===== src/rtl/processor_pkg.sv =====
// Shared types and constants for the multi-cycle processor core:
// FSM state encoding, opcodes, instruction field positions and sizes.
package processor_pkg;

    localparam int RF_DEPTH = 16;
    localparam int RF_AW    = 4;
    localparam int DADDR_W  = 8;
    localparam int IR_W     = 16;

    // Instruction field positions
    localparam int OP_MSB    = 15;
    localparam int OP_LSB    = 12;
    localparam int RA_MSB    = 11;
    localparam int RA_LSB    = 8;
    localparam int RB_MSB    = 7;
    localparam int RB_LSB    = 4;
    localparam int RD_MSB    = 3;
    localparam int RD_LSB    = 0;
    localparam int SADDR_MSB = 7;
    localparam int SADDR_LSB = 0;
    localparam int LADDR_MSB = 11;
    localparam int LADDR_LSB = 4;

    typedef enum logic [3:0] {
        INIT   = 4'd0,
        FETCH  = 4'd1,
        DECODE = 4'd2,
        EXEC   = 4'd3,
        MEM    = 4'd4,
        HALT   = 4'd5
    } state_e;

    typedef enum logic [3:0] {
        OP_NOOP  = 4'd0,
        OP_STORE = 4'd1,
        OP_LOAD  = 4'd2,
        OP_ADD   = 4'd3,
        OP_SUB   = 4'd4,
        OP_HALT  = 4'd5,
        OP_JMP   = 4'd6
    } opcode_e;

endpackage


===== src/rtl/proc_regfile.sv =====
// 16-entry register file: two asynchronous read ports, one synchronous
// write port, whole array cleared by the asynchronous reset.
module proc_regfile
    import processor_pkg::*;
#(
    parameter int DATA_W = 16
) (
    input  logic              i_clk,
    input  logic              i_rst_n,
    input  logic              i_we,
    input  logic [RF_AW-1:0]  i_waddr,
    input  logic [DATA_W-1:0] i_wdata,
    input  logic [RF_AW-1:0]  i_raddr_a,
    input  logic [RF_AW-1:0]  i_raddr_b,
    output logic [DATA_W-1:0] o_rdata_a,
    output logic [DATA_W-1:0] o_rdata_b
);

    logic [DATA_W-1:0] r_mem [RF_DEPTH];

    // Register array: cleared on reset, single write per cycle
    always_ff @(posedge i_clk or negedge i_rst_n) begin
        if (!i_rst_n) begin
            for (int i = 0; i < RF_DEPTH; i++) begin
                r_mem[i] <= '0;
            end
        end else if (i_we) begin
            r_mem[i_waddr] <= i_wdata;
        end
    end

    // Reads see the pre-write contents during a write cycle
    assign o_rdata_a = r_mem[i_raddr_a];
    assign o_rdata_b = r_mem[i_raddr_b];

endmodule


===== src/rtl/processor_core.sv =====
// Multi-cycle processor core: FSM controller, PC/IR, ALU and register file.
// External combinational instruction ROM and req/ack data memory.
// Optional performance counters enabled by defining PROC_PERF_CNT_EN.
module processor_core
    import processor_pkg::*;
#(
    parameter int DATA_W = 16,
    parameter int PC_W   = 7
) (
    input  logic               Clk,
    input  logic               ResetN,
    output logic [PC_W-1:0]    imem_addr,
    input  logic [IR_W-1:0]    imem_data,
    output logic               dmem_req,
    output logic               dmem_we,
    output logic [DADDR_W-1:0] dmem_addr,
    output logic [DATA_W-1:0]  dmem_wdata,
    input  logic [DATA_W-1:0]  dmem_rdata,
    input  logic               dmem_ack,
    output logic               halted,
    output logic [3:0]         State,
    output logic [IR_W-1:0]    IR_Out,
    output logic [PC_W-1:0]    PC_Out,
    output logic [DATA_W-1:0]  ALU_A,
    output logic [DATA_W-1:0]  ALU_B,
    output logic [DATA_W-1:0]  ALU_Out
`ifdef PROC_PERF_CNT_EN
    ,
    output logic [31:0]        cycle_cnt,
    output logic [31:0]        retired_cnt
`endif
);

    localparam logic [PC_W-1:0] PC_ONE = 1;

    state_e               r_state;
    state_e               w_next_state;
    logic [PC_W-1:0]      r_pc;
    logic [IR_W-1:0]      r_ir;
    logic [3:0]           w_op;
    logic [DATA_W-1:0]    w_rd_a;
    logic [DATA_W-1:0]    w_rd_b;
    logic [DATA_W-1:0]    w_alu_out;
    logic                 w_rf_we;
    logic [DATA_W-1:0]    w_rf_wdata;
    logic                 w_dmem_req;
    logic                 w_dmem_we;
    logic [DADDR_W-1:0]   w_dmem_addr;
    logic [DATA_W-1:0]    w_dmem_wdata;

    assign w_op = r_ir[OP_MSB:OP_LSB];

    proc_regfile #(
        .DATA_W (DATA_W)
    ) u_regfile (
        .i_clk     (Clk),
        .i_rst_n   (ResetN),
        .i_we      (w_rf_we),
        .i_waddr   (r_ir[RD_MSB:RD_LSB]),
        .i_wdata   (w_rf_wdata),
        .i_raddr_a (r_ir[RA_MSB:RA_LSB]),
        .i_raddr_b (r_ir[RB_MSB:RB_LSB]),
        .o_rdata_a (w_rd_a),
        .o_rdata_b (w_rd_b)
    );

    // ALU: only ADD and SUB results are ever written back
    assign w_alu_out = (w_op == OP_SUB) ? (w_rd_a - w_rd_b) : (w_rd_a + w_rd_b);

    // State register
    always_ff @(posedge Clk or negedge ResetN) begin
        if (!ResetN) begin
            r_state <= INIT;
        end else begin
            r_state <= w_next_state;
        end
    end

    // Next-state decode plus memory-port and register-file write controls
    always_comb begin
        w_next_state = r_state;
        w_dmem_req   = 1'b0;
        w_dmem_we    = 1'b0;
        w_dmem_addr  = '0;
        w_dmem_wdata = '0;
        w_rf_we      = 1'b0;
        w_rf_wdata   = w_alu_out;
        case (r_state)
            INIT:   w_next_state = FETCH;
            FETCH:  w_next_state = DECODE;
            DECODE: begin
                case (w_op)
                    OP_ADD, OP_SUB:   w_next_state = EXEC;
                    OP_LOAD, OP_STORE: w_next_state = MEM;
                    OP_HALT:          w_next_state = HALT;
                    default:          w_next_state = FETCH;
                endcase
            end
            EXEC: begin
                w_rf_we      = 1'b1;
                w_next_state = FETCH;
            end
            MEM: begin
                // IR and RF are untouched while waiting, so these hold steady
                w_dmem_req = 1'b1;
                if (w_op == OP_STORE) begin
                    w_dmem_we    = 1'b1;
                    w_dmem_addr  = r_ir[SADDR_MSB:SADDR_LSB];
                    w_dmem_wdata = w_rd_a;
                end else begin
                    w_dmem_addr  = r_ir[LADDR_MSB:LADDR_LSB];
                end
                if (dmem_ack) begin
                    w_next_state = FETCH;
                    if (w_op == OP_LOAD) begin
                        w_rf_we    = 1'b1;
                        w_rf_wdata = dmem_rdata;
                    end
                end
            end
            HALT:    w_next_state = HALT;
            default: w_next_state = INIT;
        endcase
    end

    // PC and IR: fetch loads IR and increments PC, decode of JMP redirects PC
    always_ff @(posedge Clk or negedge ResetN) begin
        if (!ResetN) begin
            r_pc <= '0;
            r_ir <= '0;
        end else begin
            if (r_state == FETCH) begin
                r_ir <= imem_data;
                r_pc <= r_pc + PC_ONE;
            end else if (r_state == DECODE && w_op == OP_JMP) begin
                r_pc <= r_ir[PC_W-1:0];
            end
        end
    end

`ifdef PROC_PERF_CNT_EN
    logic [31:0] r_cycle_cnt;
    logic [31:0] r_retired_cnt;

    // Cycle and retired-instruction counters, both frozen once halted
    always_ff @(posedge Clk or negedge ResetN) begin
        if (!ResetN) begin
            r_cycle_cnt   <= '0;
            r_retired_cnt <= '0;
        end else begin
            if (r_state != HALT) begin
                r_cycle_cnt <= r_cycle_cnt + 32'd1;
            end
            if (w_next_state == FETCH &&
                (r_state == DECODE || r_state == EXEC || r_state == MEM)) begin
                r_retired_cnt <= r_retired_cnt + 32'd1;
            end
        end
    end

    assign cycle_cnt   = r_cycle_cnt;
    assign retired_cnt = r_retired_cnt;
`endif

    // Memory port is decoded from state, so reset drops dmem_req immediately
    assign dmem_req   = w_dmem_req;
    assign dmem_we    = w_dmem_we;
    assign dmem_addr  = w_dmem_addr;
    assign dmem_wdata = w_dmem_wdata;

    assign imem_addr = r_pc;
    assign halted    = (r_state == HALT);
    assign State     = r_state;
    assign IR_Out    = r_ir;
    assign PC_Out    = r_pc;
    assign ALU_A     = w_rd_a;
    assign ALU_B     = w_rd_b;
    assign ALU_Out   = w_alu_out;

endmodule


===== config.mk =====
export PLATFORM = asap7
export DESIGN_NAME = processor_core
export DESIGN_NICKNAME = d
export VERILOG_FILES = /design/src/rtl/processor_pkg.sv /design/src/rtl/proc_regfile.sv /design/src/rtl/processor_core.sv
export SDC_FILE = /design/constraint.sdc
export NUM_CORES = 1
export LEC_CHECK = 0
export BUFFER_PORTS_ARGS = -buffer_cell BUFx4_ASAP7_75t_R
export CORE_ASPECT_RATIO = 1.1
export CORE_MARGIN = 1.2
export CORE_UTILIZATION = 55
export CORNER = TC
export DETAILED_ROUTE_END_ITERATION = 10
export HOLD_SLACK_MARGIN = 12.0
export PLACE_DENSITY = 0.75
export SLEW_MARGIN = 20
export SYNTH_ARGS = -nofsm -noshare
export SYNTH_HDL_FRONTEND = slang
export SYNTH_SLANG_ARGS = --single-unit
export TNS_END_PERCENT = 50

===== constraint.sdc =====
# times in ps, capacitances in fF
create_clock -name Clk -period 1246 [get_ports Clk]
set_input_delay 124.6 -clock Clk [delete_from_list [all_inputs] [get_ports Clk]]
set_output_delay 124.6 -clock Clk [all_outputs]
set_load 10 [all_outputs]

==> out/metrics.cfg, run 1 <==
[run_status]
status=finished, final reports clean

[die]
design.core.area_um2=552
num_io_pins=144
start_util=0.557
fp.dieW_um=24.9
dieArea_um2=678
fp.dieH_um=27.2
rows=91

[finish]
drive_above_1_share=0.329
diodes=0
fin_util=0.603
seqCellArea_um2=107
final_common_cell=AO21x1
fillerInstances=3029
synthToLayoutAreaGrowth_pct=8.26
layout_common_cells=398 x AO21x1, 282 x DFFASRHQNx1, 282 x TIEHIx1
multi_input_area_um2=175
nNetsFinal=2725

[critical_path]
slowest_delay_ps=154
worstPathMaxFanout=142
worstPathArrival_ps=1088
cp.required_ps=1121
end_kind=output pin
crit_chain=BUFx10 -> INVx1 -> OA211x2 -> AO21x1 -> OA211x2 -> NOR2x1 -> AND2x2 -> FAx1 -> FAx1 -> INVx1 -> AND2x2 -> OA31x2 -> OR5x1 -> AO32x1 -> AND4x2 -> AOI211x1 -> BUFx3 -> XNOR2x2 -> BUFx4
start_kind=flip-flop
path_buf_inv=5
worstSetupPathType=flip-flop to output pin
slowest_stage=INVx1
path_delay_family=buffers and inverters

[route]
vias=25489
routedWlPerCell_um=3.16
vias_per_cell=8.84
route.detailed.drc=0
drt_wl_total_mm=9.12
drt_iter0_drc=1070
wl_m2_mm=2.78
m4_length_mm=1.49
firstDrtPassIters=4
antenna_left=0
m3_length_mm=4.55

[global_route]
grt_usage=0.156
overflow=0
first_global_vias=21881
grt_max_degree=143
grt_pass1_wl_mm=13.1

[cts]
clockBufferDepth=3
cts_resized=0
clock_latency_ps=97
cts_sinks=282
cts_made_buffers=18
cts_tree=built
cts_root_buffer=BUFx8
cts_setup_buffers=0
cts_max_level=1
clk_pin_slew_ps=16
cts_hold_buf=0

[timing]
fmax_ghz=0.825
tns_ps=0
hold_viol=0
relSlewSlack=0.0614
min_period_ps=1212
finClkSkew_ps=15.8
tightest_slew_ps=300
rsz0062_at_grt=no
period_share=0.973
setup_viol=0
slew_violations=0

[yosys]
avgSynthCellArea_um2=0.126
postSynthCellCount=2434
synth_seq_cells=282
synth.area.top_cells=DFFASRHQNx1 35%, AO21x1 11%, OA211x2 7.3%
syn_area_um2=307
yosysWarningCount=1
synthFlopType=DFFASRHQNx1
synth_seq_area_share=0.348
synth_cell_types=52
synth_top_cell_area_share=0.348
yosysTopAreaCell=DFFASRHQNx1
async_flop_share=1.00

[min_path]
hold_class=input port to async pin

[run]
cap_violations=0

[placed_design]
hpwl_mm=6.04
gp_congestion=0.619
portBuffers=142

through the flow:
stage | instance area (um2) | cells | hold slack, ps | setup slack [ps]
after floorplan | 320 | 2715 | 56.1 | 278
after global placement | 325 | 2849 | 57.9 | 235
after detailed placement | 325 | 2849 | 60.5 | 235
after CTS | 332 | 2881 | 55.9 | 135
after global routing | 333 | 2882 | 50.6 | 44.1
final | 333 | 2882 | 44.8 | 33.9
worst register-to-register path: stages, from the launching register on:
cell and delay, ps:
DFFASRHQNx1 59, BUFx10 38, INVx1 246, OA211x2 95, AO21x1 24, OA211x2 33, NOR2x1 25, AND2x2 30
FAx1 54, FAx1 56, INVx1 19, AND2x2 24, OA31x2 29, OR5x1 51, AO32x1 39, AO21x1 33
XNOR2x2 33, OA21x2 46, OA21x2 52
kinds of logic (layout without fill, tap and decap cells):
family | count (synthesis) | count (layout) | synth area share
AOI/OAI and AO/OA | 860 | 860 | 0.293
and+or+nand+nor | 845 | 845 | 0.253
buffers and inverters | 401 | 386 | 0.0832
DFF | 282 | 282 | 0.348
xor gates and xnor gates | 37 | 37 | 0.0194
adders and majority gates | 7 | 7 | 0.00346
other | 2 | 283 | 0.000285
flip-flops by register name, indices dropped and copies added, names as in the netlist:
| register | flops |
|---|---|
| IR_Out | 16 |
| State | 3 |
| PC_Out | 7 |
| u_regfile.r_mem | 256 |
synthesized netlist by cell type, types with 5 or more instances:
cell type,count
AND2x2,210
AND3x1,43
AND3x2,11
AND4x1,14
AND5x1,6
AO21x1,398
AO221x1,11
AO22x1,39
AO32x1,6
AOI211x1,10
AOI21x1,15
BUFx2,176
BUFx3,21
BUFx4f,7
BUFx6f,6
DFFASRHQNx1,282
INVx1,178
INVx2,7
MAJx2,5
NAND2x1,251
NOR2x1,121
NOR3x1,23
OA211x2,193
OA21x2,150
OA22x2,6
OA31x2,11
OA33x2,11
OR2x2,34
OR3x1,65
OR4x1,54
XNOR2x2,29
XOR2x2,7
path summary, 6_finish.rpt:
kind	slack, ps	from	endpoint	cells after the start
max	34	IR_Out[8]	ALU_Out[15]	19
min	45	ResetN	u_regfile.r_mem[117]	1
max reg2reg	236	IR_Out[8]	u_regfile.r_mem[9]	18
min reg2reg	60	PC_Out[6]	PC_Out[6]	1
max in group asynchronous	985	ResetN	u_regfile.r_mem[204]	2
min in group Clk	60	PC_Out[6]	PC_Out[6]	1
layer usage:
metal / global-route usage / share of wire / up-vias
M2: 0.355 / 0.30 / 14100
M3: 0.332 / 0.50 / 2491
M5: 0.0319 / 0.032 / 2
M4: 0.0443 / 0.16 / 253
M1: - / - / 8643
M7: 0 / 0 / -
M6: 0 / 0 / 0
area by class of cell:
type                    count  area share
clock buffers              25      0.0198
multi-input cells        1749       0.525
tie cells                 283      0.0372
repair buffers            166      0.0518
inverters                 188      0.0253
flip-flops and latches    282       0.321
clock inverters             7     0.00329
well taps                 182      0.0160
Power of run 1 is not shown: default switching activity piles up to over one toggle a cycle in this logic, so the estimate is an artifact.
==> run 2: changes to the inputs <==
--- a/config.mk
+++ b/config.mk
@@ -12,7 +12,7 @@
 export CORNER = TC
 export DETAILED_ROUTE_END_ITERATION = 10
 export HOLD_SLACK_MARGIN = 12.0
-export PLACE_DENSITY = 0.75
+export PLACE_DENSITY = 0.78
 export SLEW_MARGIN = 20
 export SYNTH_ARGS = -nofsm -noshare
 export SYNTH_HDL_FRONTEND = slang
==> constraint.sdc (replaced) <==
# times in ps, capacitances in fF
create_clock -name Clk -period 1020 [get_ports Clk]
set_input_delay 102 -clock Clk [delete_from_list [all_inputs] [get_ports Clk]]
set_output_delay 102 -clock Clk [all_outputs]
set_load 10 [all_outputs]
==> run 2 against run 1 <==
Compared with the run above: non-clock buffer count is 6 higher; critical path depth down 2; utilization grew 0.11 points; sequential cell count unchanged; via count fell by 0.64%; die area unchanged; largest cell class unchanged.
==> out/metrics.cfg, run 2 (synthesis gave the netlist of run 1 again) <==
[global_route]
grt_max_degree=150  ; was 143
overflow=0  ; unchanged
grt_usage=0.153  ; was 0.156
grt_pass1_wl_mm=12.9  ; was 13.1 mm
first_global_vias=21456  ; was 21,881

[cts]
cts_sinks=282  ; unchanged
clock_latency_ps=93  ; was 97 ps
cts_hold_buf=0  ; unchanged
cts_tree=built  ; unchanged
clk_pin_slew_ps=21  ; was 16 ps
cts_root_buffer=BUFx8  ; unchanged
cts_max_level=1  ; unchanged
clockBufferDepth=3  ; unchanged
cts_made_buffers=17  ; was 18

[critical_path]
worstPathArrival_ps=878  ; was 1088 ps
path_buf_inv=3  ; was 5
worstPathMaxFanout=55  ; was 142
cp.required_ps=918  ; was 1121 ps
crit_chain=BUFx6f -> AND2x2 -> AO22x1 -> OR3x1 -> NAND2x1 -> XNOR2x2 -> FAx1 -> FAx1 -> INVx1 -> AND2x2 -> OA31x2 -> OR5x1 -> AO32x1 -> AND4x2 -> AOI211x1 -> XNOR2x2 -> BUFx4  ; was BUFx10 -> INVx1 -> OA211x2 -> AO21x1 -> OA211x2 -> NOR2x1 -> AND2x2 -> FAx1 -> FAx1 -> INVx1 -> AND2x2 -> OA31x2 -> OR5x1 -> AO32x1 -> AND4x2 -> AOI211x1 -> BUFx3 -> XNOR2x2 -> BUFx4
worstSetupPathType=flip-flop to output pin  ; unchanged
start_kind=flip-flop  ; unchanged
path_delay_family=simple AND/OR/NAND/NOR gates  ; was buffers and inverters
end_kind=output pin  ; unchanged
slowest_delay_ps=73  ; was 154 ps
slowest_stage=AND2x2  ; was INVx1

[route]
firstDrtPassIters=6  ; was 4
vias_per_cell=8.78  ; was 8.84
routedWlPerCell_um=3.09  ; was 3.16 um
drt_wl_total_mm=8.92  ; was 9.12 mm
antenna_left=0  ; unchanged
m4_length_mm=1.44  ; was 1.49 mm
m3_length_mm=4.52  ; was 4.55 mm
vias=25326  ; was 25,489
route.detailed.drc=0  ; unchanged
drt_iter0_drc=1033  ; was 1,070
wl_m2_mm=2.62  ; was 2.78 mm

[die]
fp.dieW_um=24.9  ; unchanged
dieArea_um2=678  ; unchanged
num_io_pins=144  ; unchanged
rows=91  ; unchanged
start_util=0.557  ; unchanged
fp.dieH_um=27.2  ; unchanged
design.core.area_um2=552  ; unchanged

[finish]
layout_common_cells=398 x AO21x1, 282 x DFFASRHQNx1, 282 x TIEHIx1  ; unchanged
synthToLayoutAreaGrowth_pct=8.46  ; was 8.26%
fillerInstances=2929  ; was 3,029
diodes=0  ; unchanged
final_common_cell=AO21x1  ; unchanged
drive_above_1_share=0.330  ; was 0.329
largest_reg_flops=256  ; unchanged
regMostFlops=u_regfile.r_mem  ; unchanged
nNetsFinal=2730  ; was 2,725

[timing]
fmax_ghz=1.02
relSlewSlack=0.254  ; was 0.0614
slew_violations=0  ; unchanged
period_share=0.961
tightest_slew_ps=239  ; was 300 ps
rsz0062_at_grt=no  ; unchanged
tns_ps=0  ; unchanged
hold_viol=0  ; unchanged
min_period_ps=980
setup_viol=0  ; unchanged
finClkSkew_ps=12.4  ; was 15.8 ps

[placed_design]
hpwl_mm=5.96  ; was 6.04 mm
gp_congestion=0.611  ; was 0.619
portBuffers=142  ; unchanged

[run_status]
status=finished, final reports clean  ; unchanged

[run]
cap_violations=0  ; unchanged

[min_path]
hold_class=input port to async pin  ; unchanged

==> run 2: cell type report <==
class	instances	area (um2)	share of cell area
clock buffers	23	6.08	0.0182
clock inverters	7	0.962	0.00289
inverters	188	8.46	0.0254
multi-input cells	1749	175	0.524
flip-flops and latches	282	107	0.321
well taps	182	5.31	0.0159
tie cells	283	12.4	0.0371
repair buffers	172	18.5	0.0554
==> run 2: stage by stage <==
step / std cells / area [um2] / setup WS [ps] / util / hold WS (ps)
global route: 2886 / 333 / 20.7 / 0.604 / 31.5
finish: 2886 / 333 / 40.3 / 0.604 / 28.9
detailed placement: 2852 / 325 / 122 / 0.589 / 59.1
CTS: 2882 / 332 / 24.9 / 0.602 / 35.6
global placement: 2852 / 325 / 136 / 0.589 / 58.0
floorplan: 2715 / 320 / 74.3 / - / 56.1
==> run 2: path summary, 6_finish.rpt <==
check,start,end,slack (ps),cells after the start
min in group Clk,imem_data[5],IR_Out[5],51,3
hold / removal,ResetN,u_regfile.r_mem[87],29,1
max in group asynchronous,ResetN,u_regfile.r_mem[12],740,3
hold reg to reg,PC_Out[6],PC_Out[6],59,1
setup / recovery,IR_Out[5],ALU_Out[15],40,17
setup reg to reg,IR_Out[5],u_regfile.r_mem[223],193,18
==> run 2: metal layers <==
metal / part of all wire / vias to the layer above / global-route usage
M1: - / 8652 / -
M2: 0.29 / 13861 / 0.343
M3: 0.51 / 2518 / 0.327
M4: 0.16 / 283 / 0.0403
M5: 0.035 / 10 / 0.0349
M6: 0.0011 / 2 / 0.000183
M7: 0.00045 / - / 0.000741
==> run 2: what timing repair did <==
action	CTS	global route
resized for setup	0	2
setup endpoints to repair	0	1
setup buffers	0	2
==> run 2: worst reg2reg max path, stage delays in order, from the launching register on <==
cell and delay [ps]:
DFFASRHQNx1 70, BUFx6f 41, AND2x2 94, AO22x1 51, OR3x1 36, NAND2x1 21, XNOR2x2 41, FAx1 72
FAx1 50, INVx1 23, AND2x2 22, OA31x2 30, OR5x1 25, AO32x1 35, AND4x2 49, AOI211x1 45
BUFx3 51, OR4x1 41, AND3x2 20
Power of run 2 is left out for the same reason.
==> run 3: changes to the inputs <==
--- a/config.mk
+++ b/config.mk
@@ -13,6 +13,7 @@
 export DETAILED_ROUTE_END_ITERATION = 10
 export HOLD_SLACK_MARGIN = 12.0
 export PLACE_DENSITY = 0.78
+export RECOVER_POWER = 50
 export SLEW_MARGIN = 20
 export SYNTH_ARGS = -nofsm -noshare
 export SYNTH_HDL_FRONTEND = slang
==> run 3 against run 2 <==
Compared with the run above: wire length is essentially flat; setup slack improved by 7.6 ps; global-route usage stayed put; critical path depth unchanged; critical path type unchanged; design area fell by 0.43%; via count decreased by 0.16%; the run now ends with max-capacitance violations, max-slew violations unresolved; critical endpoint unchanged.
==> out/metrics.cfg, run 3 (synthesis gave the netlist of run 1 again) <==
[run_status]
status=finished with violations  ; was finished, final reports clean
violations=max-capacitance violations, max-slew violations

[global_route]
grt_max_degree=150  ; unchanged
first_global_vias=21456  ; unchanged
grt_pass1_wl_mm=12.9  ; unchanged
overflow=0  ; unchanged
grt_usage=0.153  ; unchanged

[finish]
regMostFlops=u_regfile.r_mem  ; unchanged
largest_reg_flops=256  ; unchanged
layout_common_cells=398 x AO21x1, 282 x DFFASRHQNx1, 282 x TIEHIx1  ; unchanged
synthToLayoutAreaGrowth_pct=8.00  ; was 8.46%
fillerInstances=2950  ; was 2,929
diodes=0  ; unchanged
nNetsFinal=2730  ; unchanged
drive_above_1_share=0.329  ; was 0.330
final_common_cell=AO21x1  ; unchanged

[timing]
tns_ps=0  ; unchanged
period_share=0.953  ; was 0.961
hold_viol=0  ; unchanged
min_period_ps=972  ; was 980 ps
tightest_slew_ps=632  ; was 239 ps
rsz0062_at_grt=no  ; unchanged
slew_violations=224  ; was 0
relSlewSlack=-0.974  ; was 0.254
setup_viol=0  ; unchanged
fmax_ghz=1.03  ; was 1.02 GHz
finClkSkew_ps=12.4  ; about the same

[cts]
cts_root_buffer=BUFx8  ; unchanged
clk_pin_slew_ps=20  ; was 21 ps
cts_hold_buf=0  ; unchanged
clock_latency_ps=93  ; about the same
clockBufferDepth=3  ; unchanged
cts_tree=built  ; unchanged
cts_max_level=1  ; unchanged
cts_made_buffers=17  ; unchanged
cts_sinks=282  ; unchanged

[critical_path]
worstPathArrival_ps=870  ; was 878 ps
path_delay_family=simple AND/OR/NAND/NOR gates  ; unchanged
end_kind=output pin  ; unchanged
path_buf_inv=3  ; unchanged
crit_top_cell=AND2x2
start_kind=flip-flop  ; unchanged
crit_chain=INVx1 -> AND2x2 -> AO22x1 -> NOR3x1 -> OR4x1 -> AND2x2 -> XNOR2x2 -> FAx1 -> INVx1 -> AND2x2 -> OA31x2 -> OR5x1 -> AO32x1 -> AND4x2 -> AOI211x1 -> XNOR2x2 -> BUFx4  ; was BUFx6f -> AND2x2 -> AO22x1 -> OR3x1 -> NAND2x1 -> XNOR2x2 -> FAx1 -> FAx1 -> INVx1 -> AND2x2 -> OA31x2 -> OR5x1 -> AO32x1 -> AND4x2 -> AOI211x1 -> XNOR2x2 -> BUFx4
cp.required_ps=918  ; about the same
worstSetupPathType=flip-flop to output pin  ; unchanged
slowest_delay_ps=81  ; was 73 ps
worstPathMaxFanout=23  ; was 55
slowest_stage=DFFASRHQNx1  ; was AND2x2

[route]
drt_wl_total_mm=8.92  ; about the same
wl_m2_mm=2.63  ; was 2.62 mm
m4_length_mm=1.45  ; was 1.44 mm
vias=25285  ; was 25,326
m3_length_mm=4.53  ; was 4.52 mm
drt_iter0_drc=996  ; was 1,033
route.detailed.drc=0  ; unchanged
vias_per_cell=8.76  ; was 8.78
firstDrtPassIters=4  ; was 6
antenna_left=0  ; unchanged
routedWlPerCell_um=3.09  ; about the same

[run]
cap_violations=1  ; was 0

[die]
num_io_pins=144  ; unchanged
dieArea_um2=678  ; unchanged
start_util=0.557  ; unchanged
rows=91  ; unchanged
fp.dieH_um=27.2  ; unchanged
design.core.area_um2=552  ; unchanged
fp.dieW_um=24.9  ; unchanged

[min_path]
hold_class=input port to flip-flop  ; was input port to async pin

[placed_design]
hpwl_mm=5.96  ; unchanged
gp_congestion=0.611  ; unchanged
portBuffers=142  ; unchanged

## run 3: path summary, 6_finish.rpt
path	to	start	slack, ps	cells after the start
max	ALU_Out[15]	IR_Out[6]	48	17
min	IR_Out[7]	imem_data[7]	52	3
max reg2reg	u_regfile.r_mem[223]	IR_Out[6]	201	18
min reg2reg	PC_Out[6]	PC_Out[6]	60	1
max in group asynchronous	PC_Out[2]	ResetN	309	3
min in group asynchronous	u_regfile.r_mem[87]	ResetN	147	1
## run 3: metrics by stage
step / hold slack [ps] / setup slack [ps] / std cells / util / cell area (um2)
after floorplan: 56.1 / 74.3 / 2715 / - / 320
after global placement: 58.0 / 136 / 2852 / 0.589 / 325
after detailed placement: 59.1 / 122 / 2852 / 0.589 / 325
after CTS: 35.6 / 24.9 / 2882 / 0.602 / 332
after global routing: 49.7 / 23.3 / 2886 / 0.601 / 332
final: 52.3 / 47.9 / 2886 / 0.601 / 332
## run 3: per-layer routing
layer | part of all wire | global-route usage | vias to the layer above
M7 | 0.00045 | 0.000741 | -
M6 | 0.00011 | 0.000183 | 2
M5 | 0.035 | 0.0349 | 4
M4 | 0.16 | 0.0403 | 287
M3 | 0.51 | 0.327 | 2481
M2 | 0.29 | 0.343 | 13860
M1 | - | - | 8651
## run 3: what timing repair did
| action | 4_1_cts | 5_1_grt |
|---|---|---|
| setup buffers | 0 | 2 |
| endpoints found under the setup margin | 0 | 1 |
| gates resized for setup | 0 | 2 |
## run 3: tightest hold or removal path: stages
cell and delay, ps:
BUFx4 22, AND2x2 19, AO21x1 17
## run 3: area by class of cell
cell class	instances	area, um2	area share
clock buffer	23	6.08	0.0183
clock inverter	7	0.962	0.00290
inverter	188	8.41	0.0254
multi-input combinational	1749	175	0.526
sequential	282	107	0.322
tap	182	5.31	0.0160
tie	283	12.4	0.0373
timing repair buffer	172	17.1	0.0515
Power of run 3 is left out for the same reason.
